`config.mk`:
```
export PLATFORM = asap7
export DESIGN_NAME = store_buffer_flat
export DESIGN_NICKNAME = d
export VERILOG_FILES = /design/src/rtl/store_buffer_if.sv /design/src/rtl/store_buffer.sv /design/src/flat_wrapper.sv
export SDC_FILE = /design/constraint.sdc
export NUM_CORES = 1
export LEC_CHECK = 0
export ABC_AREA = 1
export BUFFER_PORTS_ARGS = -buffer_cell BUFx2_ASAP7_75t_R
export CORE_ASPECT_RATIO = 1.4
export CORE_MARGIN = 0.5
export CORE_UTILIZATION = 60
export CORNER = BC
export CTS_CLUSTER_DIAMETER = 30
export DETAILED_ROUTE_END_ITERATION = 7
export PLACE_DENSITY = 0.89
export SLEW_MARGIN = 40
export SYNTH_ARGS = -nofsm -noshare
export SYNTH_HDL_FRONTEND = slang
export SYNTH_SLANG_ARGS = --single-unit
```
`constraint.sdc`:
```
# times in ps, capacitances in fF
create_clock -name clk -period 233 [get_ports clk]
set_input_delay 11.65 -clock clk [delete_from_list [all_inputs] [get_ports clk]]
set_output_delay 11.65 -clock clk [all_outputs]
set_load 3 [all_outputs]
```
`src/rtl/store_buffer_if.sv`:
```
// Store-request and memory-write-port bundle for store_buffer.
// master: pipeline/memory side; slave: the buffer itself.
interface store_buffer_if #(
    parameter int unsigned DEPTH = 4
);
    logic                     st_valid;
    logic                     st_ready;
    logic [31:0]              st_addr;
    logic [31:0]              st_data;
    logic [1:0]               st_width;
    logic                     st_exc;
    logic [31:0]              exc_addr;
    logic                     mem_req;
    logic [31:0]              mem_addr;
    logic [31:0]              mem_wdata;
    logic [3:0]               mem_be;
    logic                     mem_ack;
    logic                     empty;
    logic [$clog2(DEPTH):0]   count;

    modport master (
        output st_valid, st_addr, st_data, st_width, mem_ack,
        input  st_ready, st_exc, exc_addr, mem_req, mem_addr, mem_wdata,
               mem_be, empty, count
    );

    modport slave (
        input  st_valid, st_addr, st_data, st_width, mem_ack,
        output st_ready, st_exc, exc_addr, mem_req, mem_addr, mem_wdata,
               mem_be, empty, count
    );
endinterface

```
`src/rtl/store_buffer.sv`:
```
// Store buffer: alignment check, byte-lane formation and DEPTH-entry write FIFO.
// Optional STORE_MERGE_EN: legal stores to the tail entry's word merge into it.
module store_buffer #(
    parameter int unsigned DEPTH = 4
) (
    input  logic          clk,
    input  logic          reset,
    store_buffer_if.slave sb
);
    localparam int unsigned AW   = $clog2(DEPTH);
    localparam logic [AW:0] FULL = (AW+1)'(DEPTH);

    logic [29:0]   r_waddr [DEPTH];
    logic [31:0]   r_data  [DEPTH];
    logic [3:0]    r_be    [DEPTH];
    logic [AW-1:0] r_head;
    logic [AW-1:0] r_tail;
    logic [AW:0]   r_count;
    logic          r_exc;
    logic [31:0]   r_exc_addr;

    logic          w_accept;
    logic          w_legal;
    logic          w_push;
    logic          w_pop;
    logic          w_merge;
    logic [3:0]    w_be;
    logic [31:0]   w_data;

    always_comb begin
        w_legal = 1'b0;
        w_be    = '0;
        w_data  = sb.st_data;
        case (sb.st_width)
            2'b00: begin
                w_legal = (sb.st_addr[1:0] == 2'b00);
                w_be    = 4'b1111;
            end
            2'b01: begin
                w_legal = !sb.st_addr[0];
                w_be    = sb.st_addr[1] ? 4'b1100 : 4'b0011;
                w_data  = {2{sb.st_data[15:0]}};
            end
            2'b10: begin
                w_legal = 1'b1;
                w_be    = 4'b0001 << sb.st_addr[1:0];
                w_data  = {4{sb.st_data[7:0]}};
            end
            default: begin
                w_legal = 1'b0;
            end
        endcase
    end

    // Ready depends on count alone, so mem_ack never reaches st_ready combinationally.
    assign sb.st_ready = (r_count != FULL);
    assign w_accept    = sb.st_valid && sb.st_ready;
    assign w_pop       = (r_count != '0) && sb.mem_ack;

`ifdef STORE_MERGE_EN
    logic [AW-1:0] w_last;
    assign w_last  = r_tail - 1'b1;
    assign w_merge = w_accept && w_legal && (r_count >= (AW+1)'(2)) &&
                     (r_waddr[w_last] == sb.st_addr[31:2]);
`else
    assign w_merge = 1'b0;
`endif

    assign w_push = w_accept && w_legal && !w_merge;

    always_ff @(posedge clk or negedge reset) begin
        if (!reset) begin
            r_waddr    <= '{default: '0};
            r_data     <= '{default: '0};
            r_be       <= '{default: '0};
            r_head     <= '0;
            r_tail     <= '0;
            r_count    <= '0;
            r_exc      <= 1'b0;
            r_exc_addr <= '0;
        end else begin
            r_exc <= w_accept && !w_legal;
            if (w_accept && !w_legal) begin
                r_exc_addr <= sb.st_addr;
            end
            if (w_push) begin
                r_waddr[r_tail] <= sb.st_addr[31:2];
                r_data[r_tail]  <= w_data;
                r_be[r_tail]    <= w_be;
                r_tail          <= r_tail + 1'b1;
            end
`ifdef STORE_MERGE_EN
            // Tail is never the head here (count>=2), so a same-cycle pop cannot race it.
            if (w_merge) begin
                for (int unsigned i = 0; i < 4; i++) begin
                    if (w_be[i]) begin
                        r_data[w_last][8*i +: 8] <= w_data[8*i +: 8];
                    end
                end
                r_be[w_last] <= r_be[w_last] | w_be;
            end
`endif
            if (w_pop) begin
                r_head <= r_head + 1'b1;
            end
            case ({w_push, w_pop})
                2'b10:   r_count <= r_count + 1'b1;
                2'b01:   r_count <= r_count - 1'b1;
                default: r_count <= r_count;
            endcase
        end
    end

    assign sb.mem_req   = (r_count != '0);
    assign sb.empty     = (r_count == '0);
    assign sb.count     = r_count;
    assign sb.mem_addr  = {r_waddr[r_head], 2'b00};
    assign sb.mem_wdata = r_data[r_head];
    assign sb.mem_be    = r_be[r_head];
    assign sb.st_exc    = r_exc;
    assign sb.exc_addr  = r_exc_addr;
endmodule

```
`src/flat_wrapper.sv`:
```
// flat-port wrapper written by rule: the top's interface ports become plain ports
module store_buffer_flat 
#(
    parameter int unsigned DEPTH = 4
)
  (clk, reset, sb_st_valid, sb_st_addr, sb_st_data, sb_st_width, sb_mem_ack, sb_st_ready, sb_st_exc, sb_exc_addr, sb_mem_req, sb_mem_addr, sb_mem_wdata, sb_mem_be, sb_empty, sb_count);
  store_buffer_if #(.DEPTH(DEPTH)) sb_i ();
  input  logic clk;
  input  logic reset;
  input wire logic [$bits(sb_i.st_valid)-1:0] sb_st_valid;
  input wire logic [$bits(sb_i.st_addr)-1:0] sb_st_addr;
  input wire logic [$bits(sb_i.st_data)-1:0] sb_st_data;
  input wire logic [$bits(sb_i.st_width)-1:0] sb_st_width;
  input wire logic [$bits(sb_i.mem_ack)-1:0] sb_mem_ack;
  output wire logic [$bits(sb_i.st_ready)-1:0] sb_st_ready;
  output wire logic [$bits(sb_i.st_exc)-1:0] sb_st_exc;
  output wire logic [$bits(sb_i.exc_addr)-1:0] sb_exc_addr;
  output wire logic [$bits(sb_i.mem_req)-1:0] sb_mem_req;
  output wire logic [$bits(sb_i.mem_addr)-1:0] sb_mem_addr;
  output wire logic [$bits(sb_i.mem_wdata)-1:0] sb_mem_wdata;
  output wire logic [$bits(sb_i.mem_be)-1:0] sb_mem_be;
  output wire logic [$bits(sb_i.empty)-1:0] sb_empty;
  output wire logic [$bits(sb_i.count)-1:0] sb_count;
  assign sb_i.st_valid = sb_st_valid;
  assign sb_i.st_addr = sb_st_addr;
  assign sb_i.st_data = sb_st_data;
  assign sb_i.st_width = sb_st_width;
  assign sb_i.mem_ack = sb_mem_ack;
  assign sb_st_ready = sb_i.st_ready;
  assign sb_st_exc = sb_i.st_exc;
  assign sb_exc_addr = sb_i.exc_addr;
  assign sb_mem_req = sb_i.mem_req;
  assign sb_mem_addr = sb_i.mem_addr;
  assign sb_mem_wdata = sb_i.mem_wdata;
  assign sb_mem_be = sb_i.mem_be;
  assign sb_empty = sb_i.empty;
  assign sb_count = sb_i.count;
  store_buffer #(.DEPTH(DEPTH)) u_core (.clk(clk), .reset(reset), .sb(sb_i));
endmodule
```
# Word level (Yosys, flattened, before mapping)
# Index checks and enable logic that the tools add are counted.
[totals]
ff_bits = 304
output_inout_bits = 107
elab_cells = 67
[op_classes]
add_sub_neg = 4
n_lt_le_gt_ge = 3
n_eq_ne = 5
n_shift = 1
mux = 23
bitwise = 2
reduce_logical = 12
[op_table]
columns = ["operator", "count"]
rows = [
  ["bitwise mux 128 bit", 1],
  ["bitwise mux 120 bit", 1],
  ["two-way mux 32 bit", 3],
  ["two-way mux 30 bit", 3],
  ["binary-select mux 32 bit (select 2 bit)", 1],
  ["demux 32 bit (select 2 bit)", 1],
  ["case mux 32 bit (2 select lines)", 1],
  ["binary-select mux 30 bit (select 2 bit)", 1],
  ["demux 30 bit (select 2 bit)", 1],
  ["bitwise mux 16 bit", 1],
  ["two-way mux 4 bit", 4],
  ["case mux 4 bit (3 select lines)", 1],
  ["binary-select mux 4 bit (select 2 bit)", 1],
  ["demux 4 bit (select 2 bit)", 1],
  [">= comparator 3 bit, second input constant", 2],
  ["inverter 2 -> 3 bit", 2],
  ["case mux 3 bit (2 select lines)", 1],
  ["logical AND 1 bit", 5],
  ["adder 2 x 1 -> 2 bit, second input constant", 2],
  ["== test 2 x 1 -> 1 bit, second input constant", 2],
  ["== test 2 bit, second input constant", 2],
  ["logical NOT 2 bit", 2],
  ["left shift 1 x 2 -> 4 bit, first input constant", 1],
  ["adder 3 x 1 -> 3 bit, second input constant", 1],
  ["other kinds (8)", 9],
]

# Depth between registers and ports, before layout
# Gate-level depths: netlist (run 1).
[logic_depth]
depth_word = 6
depth_mapped = 9
ltp_nobuf = 8

# Least setup slack after synthesis (run 1)
# Ideal clock, no wire load.
[synth_timing]
kind = "register to register"
from = "register u_core.r_count[1], in the netlist u_core.sb.count[1]"
to = "register u_core.r_be[0] (netlist name)"
setup_time_ps = 14.7
arrival_ps = 204.5
required_ps = 218.3
setup_slack_ps = 13.8
stages_incl_launch_ff = 8
n_path_buf = 2
period_less_slack_ps = 219.2
cell_sequence = "DFFASRHQNx1 NAND2x1 OAI21x1 NOR2x2 NAND2x1 BUFx3 BUFx3 OA21x2"
[synth_between]
elab_chain_len = 3
[synth_lines]
columns = ["element", "line", "source"]
rows = [
  ["start, declared", "store_buffer.sv:18", "logic [AW:0] r_count;"],
  ["start signal, assigned", "store_buffer.sv:107", "2'b10: r_count <= r_count + 1'b1;"],
  ["start signal, assigned", "store_buffer.sv:108", "2'b01: r_count <= r_count - 1'b1;"],
  ["start signal, assigned", "store_buffer.sv:109", "default: r_count <= r_count;"],
  ["!= test 3 bit", "store_buffer.sv:56", "assign sb.st_ready = (r_count != FULL);"],
  ["logical AND 1 bit", "store_buffer.sv:57", "assign w_accept = sb.st_valid && sb.st_ready;"],
  ["logical AND 1 bit", "store_buffer.sv:69", "assign w_push = w_accept && w_legal && !w_merge;"],
  ["end signal, assigned by index", "store_buffer.sv:89", "r_be[r_tail] <= w_be;"],
  ["end, declared", "store_buffer.sv:15", "logic [3:0] r_be [DEPTH];"],
]
# No other way between the ends.
# A chain may end at the register's enable or synchronous reset.

# Worst setup path after layout (run 1)
[layout_timing]
from = "register u_core.r_head[1]"
to = "output port sb_mem_wdata[27]"
[layout_between]
elab_chain_len = 4
[layout_lines]
columns = ["element", "line", "source"]
rows = [
  ["start, declared", "store_buffer.sv:16", "logic [AW-1:0] r_head;"],
  ["start signal, assigned", "store_buffer.sv:104", "r_head <= r_head + 1'b1;"],
  ["inverter 2 -> 3 bit (implied by the code)", "store_buffer.sv:118", "assign sb.mem_wdata = r_data[r_head];"],
  ["binary-select mux 32 bit (select 2 bit)", "store_buffer.sv:118", ""],
  ["two-way mux 32 bit (implied by the code) (2 in series)", "store_buffer.sv:118", ""],
  ["end, declared", "flat_wrapper.sv:20", "output wire logic [$bits(sb_i.mem_wdata)-1:0] sb_mem_wdata;"],
]
# No other way between the ends. The select of a mux whose other input is x is not followed.

==> results.sh, run 1 <==
export IMPL_hold_depth=5
export IMPL_path_buf_inv=4
export IMPL_ios=177
export IMPL_grt_use_total_pct=15.1
export IMPL_timing_worst_setup_path_type="reg2out"
export IMPL_dieArea_um2=411
export IMPL_vias_per_cell=7.08
export IMPL_hold_class="in2reg"
export IMPL_gr_total_overflow=0
export IMPL_cp_cell_sequence="BUFx6f -> BUFx6f -> BUFx16f -> AO21x1 -> AO21x1 -> NAND2x1 -> BUFx3"
export IMPL_ir_drop_v=0.0222
export IMPL_hpwl_um=3050
export IMPL_initial_utilization_pct=60.6
export IMPL_critPathTopFamily="buffers and inverters"
export IMPL_cts_tree="done"
export IMPL_status="finished with violations"
export IMPL_power_density_nw_per_um2=41800
export IMPL_area_growth_pct=25.9
export IMPL_cp_slowest_stage_delay_ps=43
export IMPL_clk_latency_ps=65
export IMPL_startpoint_type="flop"
export IMPL_worst_slew_pin_slew_ps=113
export IMPL_max_freq_mhz=4120
export IMPL_p_leak_nw=139
export IMPL_drt_iter0_drc=383
export IMPL_placedInstanceArea_um2=251
export IMPL_critPathRequiredTime_ps=221
export IMPL_routed_wl_m3_um=2880
export IMPL_cp_depth=7
export IMPL_endpoint_kind="output pin"
export IMPL_fin_nets=2287
export IMPL_routed_wl_um=5270
export IMPL_crit_start="u_core.r_head[1]"
export IMPL_cts_made_buffers=16
export IMPL_syn_avg_cell_area_um2=0.147
export IMPL_rows=84
export IMPL_routed_wl_m4_um=719
export IMPL_worst_r2r_cell_count=6
export IMPL_clkSinkCount=304
export IMPL_antenna_left=0
export IMPL_cp_slowest_cell="DFFASRHQNx1"
export IMPL_fillers=1574
export IMPL_maxCapViolCount=0
export IMPL_wl_m2_um=1540
export IMPL_ctsLongestPathBuffers=3
export IMPL_root_buffer="BUFx8"
export IMPL_fin_area_um2=280
export IMPL_finalCritPeriodShare_pct=104
export IMPL_critPathArrivalTime_ps=231
export IMPL_ys_seq_elements=304
export IMPL_clkSlewWorstSetupHoldPaths_ps=15
export IMPL_violations="negative setup slack"
export IMPL_grt_pass1_vias=15700
export IMPL_slew_headroom_pct=64.8
export IMPL_fp_dieW_um=17.3
export IMPL_htreeDepth=1
export IMPL_ys_types=24
export IMPL_dieHeight_um=23.8
export IMPL_setup_viol=79
export IMPL_grt_first_pass_wirelength_um=8100
export IMPL_core_um2=367
export IMPL_post_route_drc_count=0
export IMPL_grt_setup_unrepaired="yes"
export IMPL_min_from="sb_st_addr[18]"
export IMPL_syn_inst=1513
export IMPL_worstReg2RegStart="u_core.sb.count[1]"
export IMPL_pre_cts_ws_ps=14.9
export IMPL_io_buffers=174
export IMPL_routabilityCongestion=0.569
export IMPL_synth_area_um2=223
export IMPL_vias=17000
export IMPL_drive_gt1_share_pct=33.9
export IMPL_finalHoldViolCount=0
export IMPL_route_detailed_wl_per_inst_um=2.20
export IMPL_cp_max_fo=8
export IMPL_synth_seq_area_share_pct=51.7
export IMPL_firstDrtPassIters=4
export IMPL_slew_violations=0
export IMPL_yosysWarnings=1
export IMPL_skew_ps=6.54
export IMPL_grt_max_degree=67
export IMPL_min_period_ps=243
export IMPL_setup_ws_ps=-9.56
export IMPL_num_antenna_cells=0
cells in the final DEF (no fill, tap or decap), drive strengths merged:
| cell | n |
|---|---|
| TIELO | 2 |
| AO21 | 372 |
| NOR3 | 1 |
| DFFASRHQN | 304 |
| XOR2 | 5 |
| NAND3 | 2 |
| AOI21 | 2 |
| OA21 | 210 |
| AND3 | 8 |
| AND2 | 3 |
| OAI21 | 21 |
| NOR2 | 112 |
| INV | 77 |
| TIEHI | 304 |
| NAND2 | 289 |
| AOI22 | 1 |
| BUF | 514 |
synthesized netlist by cell type:
cell	n	area, um2
AO21x1	372	32.5
DFFASRHQNx1	304	115
NAND2x1	288	25.2
OA21x2	210	21.4
NOR2x1	109	9.54
INVx1	66	2.89
BUFx2	57	4.16
BUFx3	33	2.89
OAI21x1	21	2.45
BUFx6f	17	2.48
AND3x1	8	0.700
XOR2x2	5	0.802
BUFx4f	4	0.467
INVx2	4	0.233
AND2x2	3	0.262
AOI21x1	2	0.233
NAND3x1	2	0.321
NOR2x2	2	0.292
AOI22x1	1	0.146
INVx3	1	0.0729
NAND2x2	1	0.146
NOR3x1	1	0.160
TIEHIx1	1	0.0437
TIELOx1	1	0.0437
cell families after synthesis:
group                     Yosys count  share of synthesized area, %
AOI/OAI and AO/OA                 606                          25.5
xor gates and xnor gates            5                         0.360
buffers and inverters             182                          5.92
DFF                               304                          51.7
other                               2                        0.0393
and+or+nand+nor                   414                          16.4
layer usage:
layer	GRT usage [%]	up-vias	part of all wire [%]
M6	0	0	0
M2	34.5	9172	29
M4	2.31	139	14
M5	2.66	0	2.5
M1	-	6084	-
M3	33.8	1559	55
M7	0	-	0
repair_timing:
action,in CTS,in global routing
gates resized for setup,78,23
hold endpoints to repair,447,13
pin swaps,25,32
gates cloned,7,6
hold buffers,228,6
endpoints found under the setup margin,66,102
setup buffers,3,11
layout make-up:
| class | instances | area (um2) | area share [%] |
|---|---|---|---|
| Clock buffer | 24 | 6.25 | 2.23 |
| Clock inverter | 4 | 0.321 | 0.114 |
| Inverter | 71 | 3.31 | 1.18 |
| Multi-Input combinational cell | 1026 | 94.7 | 33.7 |
| Sequential cell | 304 | 115 | 41.1 |
| Tap cell | 168 | 4.90 | 1.75 |
| Tie cell | 306 | 13.4 | 4.77 |
| Timing Repair Buffer | 490 | 42.2 | 15.1 |
| Timing Repair inverter | 2 | 0.190 | 0.0676 |
power breakdown:
group          leakage, nW  switching (mW)  internal (mW)
Combinational         95.7            2.87           3.32
Sequential            36.8           0.722           3.39
Clock                 6.36           0.674          0.756
sequential cells by signal (all words and copies together) (netlist names):
signal and cells:
u_core.r_data 128, u_core.r_waddr 120, u_core.sb.exc_addr 32, u_core.r_be 16
u_core.sb.count 3, u_core.r_head 2, u_core.r_tail 2, u_core.sb.st_exc 1
worst reg2reg max path, delay by kind of cell (launching register included):
family / cells / stage delay, ps
AO/OA/AOI/OAI: 2 / 88
buffers and inverters: 1 / 26
flip-flops: 1 / 47
AND/OR/NAND/NOR: 3 / 63
through the flow:
stage	hold WS (ps)	util [%]	power (mW)	cells	TNS (ps)
after floorplan	-5.25	-	8.55	1817	0
after global placement	26.4	68.3	9.53	2105	0
after detailed placement	27.2	68.3	9.61	2105	0
after CTS	0.0115	75.4	11.5	2371	-189
after global routing	0.0712	76.3	12.0	2395	-877
final	1.54	76.3	11.7	2395	-360
path summary, 6_finish.rpt:
path	endpoint	slack, ps
max reg2reg	u_core.r_waddr[65]	-5
max	sb_mem_wdata[27]	-10
min in group asynchronous	u_core.r_data[11]	4
min	u_core.r_waddr[16]	2
max in group asynchronous	u_core.r_data[112]	145
min reg2reg	u_core.r_waddr[103]	48
No activity file was read; power rests on OpenSTA's default activity.
==> run 2, diff against run 1 <==
--- a/config.mk
+++ b/config.mk
@@ -6,10 +6,13 @@
 export NUM_CORES = 1
 export LEC_CHECK = 0
 export ABC_AREA = 1
+export ABC_CLOCK_PERIOD_IN_PS = 233
 export BUFFER_PORTS_ARGS = -buffer_cell BUFx2_ASAP7_75t_R
+export CELL_PAD_IN_SITES_DETAIL_PLACEMENT = 0
+export CELL_PAD_IN_SITES_GLOBAL_PLACEMENT = 1
 export CORE_ASPECT_RATIO = 1.4
 export CORE_MARGIN = 0.5
-export CORE_UTILIZATION = 60
+export CORE_UTILIZATION = 49
 export CORNER = BC
 export CTS_CLUSTER_DIAMETER = 30
 export DETAILED_ROUTE_END_ITERATION = 7
==> results.sh, run 2 (synthesized netlist as in run 1, its figures left out) <==
export IMPL_critPathTopFamily="buffers and inverters"
export IMPL_power_density_nw_per_um2=41300
export IMPL_gr_total_overflow=0
export IMPL_grt_use_m3_pct=27.7
export IMPL_max_freq_mhz=4080
export IMPL_initial_utilization_pct=49.5
export IMPL_hpwl_um=3120
export IMPL_whs_endpoint="u_core.r_data[109]"
export IMPL_post_route_drc_count=0
export IMPL_final_cell_mix="AO21x1 (372), BUFx2 (370), DFFASRHQNx1 (304), TIEHIx1 (304), NAND2x1 (284)"
export IMPL_worst_path_most_repeated_cell="BUFx6f"
export IMPL_cp_slowest_cell="DFFASRHQNx1"
export IMPL_path_buf_inv=4
export IMPL_clk_latency_ps=66
export IMPL_dieHeight_um=26.2
export IMPL_cp_cell_sequence="BUFx6f -> BUFx6f -> BUFx12f -> AO21x1 -> NAND2x1 -> BUFx3"
export IMPL_slew_headroom_pct=41.6
export IMPL_critPathArrivalTime_ps=234
export IMPL_slew_violations=0
export IMPL_fp_dieW_um=19.0
export IMPL_ios=177
export IMPL_pwr_share_seq_pct=35.2
export IMPL_finalHoldViolCount=0
export IMPL_num_antenna_cells=0
export IMPL_rows=93
export IMPL_fin_area_um2=282
export IMPL_io_buffers=174
export IMPL_htreeDepth=1
export IMPL_cts_tree="done"
export IMPL_ir_drop_v=0.0136
export IMPL_grt_use_total_pct=12.3
export IMPL_min_from="sb_st_data[13]"
export IMPL_drt_iter0_drc=371
export IMPL_setup_viol=66
export IMPL_firstDrtPassIters=4
export IMPL_holdWs_ps=1.91
export IMPL_largest_register="u_core.r_data"
export IMPL_finalSetupTns_ps=-532
export IMPL_vias=16600
export IMPL_netSwitchingFraction_pct=36.0
export IMPL_vias_per_cell=6.86
export IMPL_p_clk_share_pct=12.2
export IMPL_routed_wl_um=5150
export IMPL_gr_usage_m4_pct=1.69
export IMPL_clkSlewWorstSetupHoldPaths_ps=21
export IMPL_pre_cts_ws_ps=21.1
export IMPL_clkSinkCount=304
export IMPL_grt_pass1_vias=15500
export IMPL_cp_max_fo=20
export IMPL_routabilityCongestion=0.562
export IMPL_worstReg2RegStart="u_core.sb.count[1]"
export IMPL_endpoint_kind="output pin"
export IMPL_core_um2=450
export IMPL_startpoint_type="flop"
export IMPL_placedInstanceArea_um2=252
export IMPL_critPathRequiredTime_ps=221
export IMPL_layout_commonest_cell="AO21x1"
export IMPL_dieArea_um2=499
export IMPL_grt_first_pass_wirelength_um=8090
export IMPL_grt_busiest_layer="M2"
export IMPL_utilization_pct=62.6
export IMPL_drive_gt1_share_pct=34.1
export IMPL_finalCritPeriodShare_pct=105
export IMPL_worst_r2r_cell_count=10
export IMPL_antenna_left=0
export IMPL_route_detailed_wl_per_inst_um=2.13
export IMPL_cts_made_buffers=16
export IMPL_root_buffer="BUFx8"
export IMPL_grt_max_degree=77
export IMPL_hold_class="in2reg"
export IMPL_p_leak_nw=141
export IMPL_violations="negative setup slack"
export IMPL_largest_reg_flops=128
export IMPL_pwr_share_comb_pct=52.6
export IMPL_area_growth_pct=26.5
export IMPL_status="finished with violations"
export IMPL_rr_endpoint="u_core.r_waddr[36]"
export IMPL_hold_depth=6
export IMPL_internal_power_mw=7.45
export IMPL_grt_setup_unrepaired="yes"
export IMPL_rrSetupSlack_ps=6
export IMPL_timing_worst_setup_path_type="reg2out"
export IMPL_grt_use_m2_pct=28.6
export IMPL_worst_slew_pin_slew_ps=187
export IMPL_maxCapViolCount=0
export IMPL_skew_ps=6.06
export IMPL_fin_nets=2294
export IMPL_ctsLongestPathBuffers=3
export IMPL_setup_ws_ps=-12.2
export IMPL_cp_slowest_stage_delay_ps=51
export IMPL_min_period_ps=245
export IMPL_power_switching_mw=4.19
run 2: changes by cell type in the layout (fill, tap and decap cells not counted), sizes merged:
| cell | previous run | this run |
|---|---|---|
| NOR2 | 112 | 111 |
| INV | 77 | 74 |
| BUF | 514 | 525 |
run 2: worst register-to-register path: stages, from the launching register on:
cell	delay [ps]
DFFASRHQNx1	45
NAND2x1	17
OAI21x1	14
NOR2x2	18
BUFx3	20
NAND2x2	9
BUFx6f	19
BUFx12f	17
NAND2x1	25
OA21x2	17
BUFx2	12
run 2: what timing repair did:
| action | in CTS | in global routing |
|---|---|---|
| pin swaps | 57 | 14 |
| endpoints found under the setup margin | 66 | 71 |
| cloned | 5 | 4 |
| endpoints found under the hold margin | 382 | 8 |
| setup buffers | 3 | 7 |
| hold buffers | 249 | 4 |
run 2: per-layer routing:
layer | part of all wire [%] | wire, um | vias up
M1 | - | - | 6097
M2 | 34 | 1760 | 9244
M3 | 53 | 2750 | 1138
M4 | 10 | 525 | 127
M5 | 2.1 | 107 | 0
M6 | 0 | 0 | 0
M7 | 0 | 0 | -
run 2: power by group through the flow:
stage	clock network [mW]	registers, mW	logic, mW
finish	1.42	4.10	6.13
global route	1.47	4.15	6.37
CTS	1.42	4.10	6.04
detailed placement	0	4.15	5.49
global placement	0	4.13	5.45
floorplan	0	4.06	4.49
run 2: cell type report:
type / count / area [um2]
Tap cell: 186 / 5.42
Clock buffer: 25 / 6.23
Tie cell: 306 / 13.4
Fill cell: 2297 / 168
Sequential cell: 304 / 115
Inverter: 71 / 3.24
Timing Repair Buffer: 500 / 43.5
Clock inverter: 3 / 0.233
Multi-Input combinational cell: 1025 / 94.5
run 2: stage by stage:
stage | cells | power (mW)
6_report | 2420 | 11.6
5_1_grt | 2420 | 12.0
4_1_cts | 2405 | 11.6
3_5_place_dp | 2120 | 9.64
3_3_place_gp | 2120 | 9.58
2_1_floorplan | 1817 | 8.55
run 2: worst max path at each step:
stage,start,endpoint,slack [ps],cells after the start
floorplan,u_core.sb.count[1],u_core.r_be[0],14,7
global placement,sb_st_width[0],u_core.r_waddr[49],25,10
detailed placement,sb_st_width[0],u_core.r_waddr[48],21,10
CTS,u_core.r_head[0],sb_mem_addr[28],-10,6
global route,u_core.r_head[0],sb_mem_addr[28],-20,6
finish,u_core.r_head[1],sb_mem_wdata[8],-12,6
==> run 3, diff against run 2 <==
--- a/config.mk
+++ b/config.mk
@@ -12,11 +12,12 @@
 export CELL_PAD_IN_SITES_GLOBAL_PLACEMENT = 1
 export CORE_ASPECT_RATIO = 1.4
 export CORE_MARGIN = 0.5
-export CORE_UTILIZATION = 49
+export CORE_UTILIZATION = 50
 export CORNER = BC
+export CTS_BUF_LIST = BUFx2_ASAP7_75t_R
 export CTS_CLUSTER_DIAMETER = 30
 export DETAILED_ROUTE_END_ITERATION = 7
-export PLACE_DENSITY = 0.89
+export PLACE_DENSITY = 0.9
 export SLEW_MARGIN = 40
 export SYNTH_ARGS = -nofsm -noshare
 export SYNTH_HDL_FRONTEND = slang
==> results.sh, run 3 (synthesized netlist as in run 1, its figures left out) <==
export IMPL_routed_wl_um=5560
export IMPL_finalCritPeriodShare_pct=111
export IMPL_gr_total_overflow=0
export IMPL_clk_latency_ps=74
export IMPL_seq_area_um2=115
export IMPL_rows=92
export IMPL_ctsLongestPathBuffers=3
export IMPL_cp_max_fo=12
export IMPL_grt_setup_unrepaired="yes"
export IMPL_status="finished with violations"
export IMPL_critPathRequiredTime_ps=221
export IMPL_vias=17600
export IMPL_firstDrtPassIters=4
export IMPL_slew_violations=0
export IMPL_htreeDepth=2
export IMPL_setup_viol=86
export IMPL_grt_use_total_pct=13.7
export IMPL_initial_utilization_pct=50.5
export IMPL_max_freq_mhz=3880
export IMPL_slew_headroom_pct=54.1
export IMPL_worst_path_most_repeated_cell="AO21x1"
export IMPL_cp_cell_sequence="BUFx6f -> INVx6 -> BUFx12f -> AO21x1 -> AO21x1 -> NAND2x1 -> BUFx3"
export IMPL_largest_register="u_core.r_data"
export IMPL_fin_nets=2417
export IMPL_route_detailed_wl_per_inst_um=2.18
export IMPL_routabilityCongestion=0.533
export IMPL_timing_worst_setup_path_type="reg2out"
export IMPL_vias_per_cell=6.90
export IMPL_min_period_ps=258
export IMPL_core_um2=441
export IMPL_layout_commonest_cell="BUFx2"
export IMPL_final_cell_mix="BUFx2 (533), AO21x1 (372), DFFASRHQNx1 (304), TIEHIx1 (304), NAND2x1 (283)"
export IMPL_ir_drop_v=0.0105
export IMPL_drt_iter0_drc=434
export IMPL_skew_ps=7.53
export IMPL_fin_cells=2556
export IMPL_grt_first_pass_wirelength_um=8690
export IMPL_utilization_pct=65.6
export IMPL_endpoint_kind="output pin"
export IMPL_startpoint_type="flop"
export IMPL_placedInstanceArea_um2=251
export IMPL_largest_reg_flops=128
export IMPL_p_leak_nw=143
export IMPL_area_growth_pct=29.9
export IMPL_io_buffers=174
export IMPL_cp_slowest_stage_delay_ps=47
export IMPL_critPathTopFamily="buffers and inverters"
export IMPL_clkSinkCount=304
export IMPL_clkSlewWorstSetupHoldPaths_ps=19
export IMPL_num_antenna_cells=0
export IMPL_ios=177
export IMPL_root_buffer="BUFx2"
export IMPL_setup_ws_ps=-24.9
export IMPL_cts_made_buffers=49
export IMPL_finalHoldViolCount=0
export IMPL_placed_cells=2109
export IMPL_drive_gt1_share_pct=37.9
export IMPL_fp_dieW_um=18.8
export IMPL_antenna_left=0
export IMPL_cp_slowest_cell="DFFASRHQNx1"
export IMPL_pre_cts_ws_ps=18.8
export IMPL_power_density_nw_per_um2=40100
export IMPL_hold_class="in2reg"
export IMPL_maxCapViolCount=0
export IMPL_critPathArrivalTime_ps=246
export IMPL_dieHeight_um=26.0
export IMPL_fillers=2254
export IMPL_grt_max_degree=70
export IMPL_fin_area_um2=289
export IMPL_path_buf_inv=4
export IMPL_grt_pass1_vias=16400
export IMPL_cts_tree="done"
export IMPL_hpwl_um=3030
export IMPL_post_route_drc_count=0
export IMPL_multi_input_area_um2=94.6
export IMPL_worst_slew_pin_slew_ps=147
export IMPL_violations="negative setup slack"
export IMPL_dieArea_um2=489
## run 3: cell count changes in the layout (fill, tap and decap cells not counted), sizes merged
cell,delta
BUF,+136
INV,+2
## run 3: worst register-to-register path: cells and delay by family, from the launching register on
family	cells	stage delay (ps)
AO/OA/AOI/OAI	2	33
buffers and inverters	1	26
flip-flops	1	47
AND/OR/NAND/NOR	4	128
## run 3: cell type report
type | count | area share (%)
clock inverters | 4 | 0.0806
flip-flops and latches | 304 | 39.8
multi-input cells | 1025 | 32.7
repair buffers | 589 | 18.0
well taps | 184 | 1.85
tie cells | 306 | 4.63
clock buffers | 72 | 1.81
repair inverters | 1 | 0.0202
inverters | 71 | 1.14
## run 3: where the power goes
part	total, mW	switching (mW)	internal (mW)
sequential	4.09	0.706	3.38
clock	1.08	0.679	0.406
combinational	6.43	2.93	3.51
## run 3: worst paths after layout
| path | start | endpoint | slack (ps) | cells after the start |
|---|---|---|---|---|
| max | u_core.r_head[1] | sb_mem_wdata[8] | -25 | 7 |
| min | sb_st_addr[3] | u_core.r_waddr[61] | 8 | 6 |
| max reg2reg | u_core.sb.count[0] | u_core.r_data[2] | -19 | 7 |
| min reg2reg | u_core.r_waddr[64] | u_core.r_waddr[64] | 47 | 2 |
| max in group asynchronous | reset | u_core.r_waddr[0] | 157 | 9 |
| min in group asynchronous | reset | u_core.r_data[9] | 15 | 8 |
## run 3: stage by stage
step / TNS (ps) / power (mW) / hold slack, ps
after floorplan: 0 / 8.55 / -5.25
after global placement: 0 / 9.59 / 16.7
after detailed placement: 0 / 9.65 / 13.6
after CTS: -1300 / 11.5 / 0.170
after global routing: -2194 / 12.0 / 1.24
final: -1433 / 11.6 / 7.98
## run 3: metal layers
layer  wire [um]  global-route usage [%]  share of wire [%]  vias up
M3          3000                    30.9                 54     1290
M5           129                    2.53                2.3        0
M7             0                       0                  0        -
M4           638                    2.59                 11      166
M6             0                       0                  0        0
M2          1790                    30.8                 32     9810
M1             -                       -                  -     6358
## run 3: repair_timing
action | CTS | global route
hold buffers | 322 | 17
endpoints found under the hold margin | 507 | 77
gates cloned | 18 | 0
gates resized for setup | 93 | 7
setup buffers | 11 | 1
setup endpoints to repair | 66 | 99
pin swaps | 56 | 7
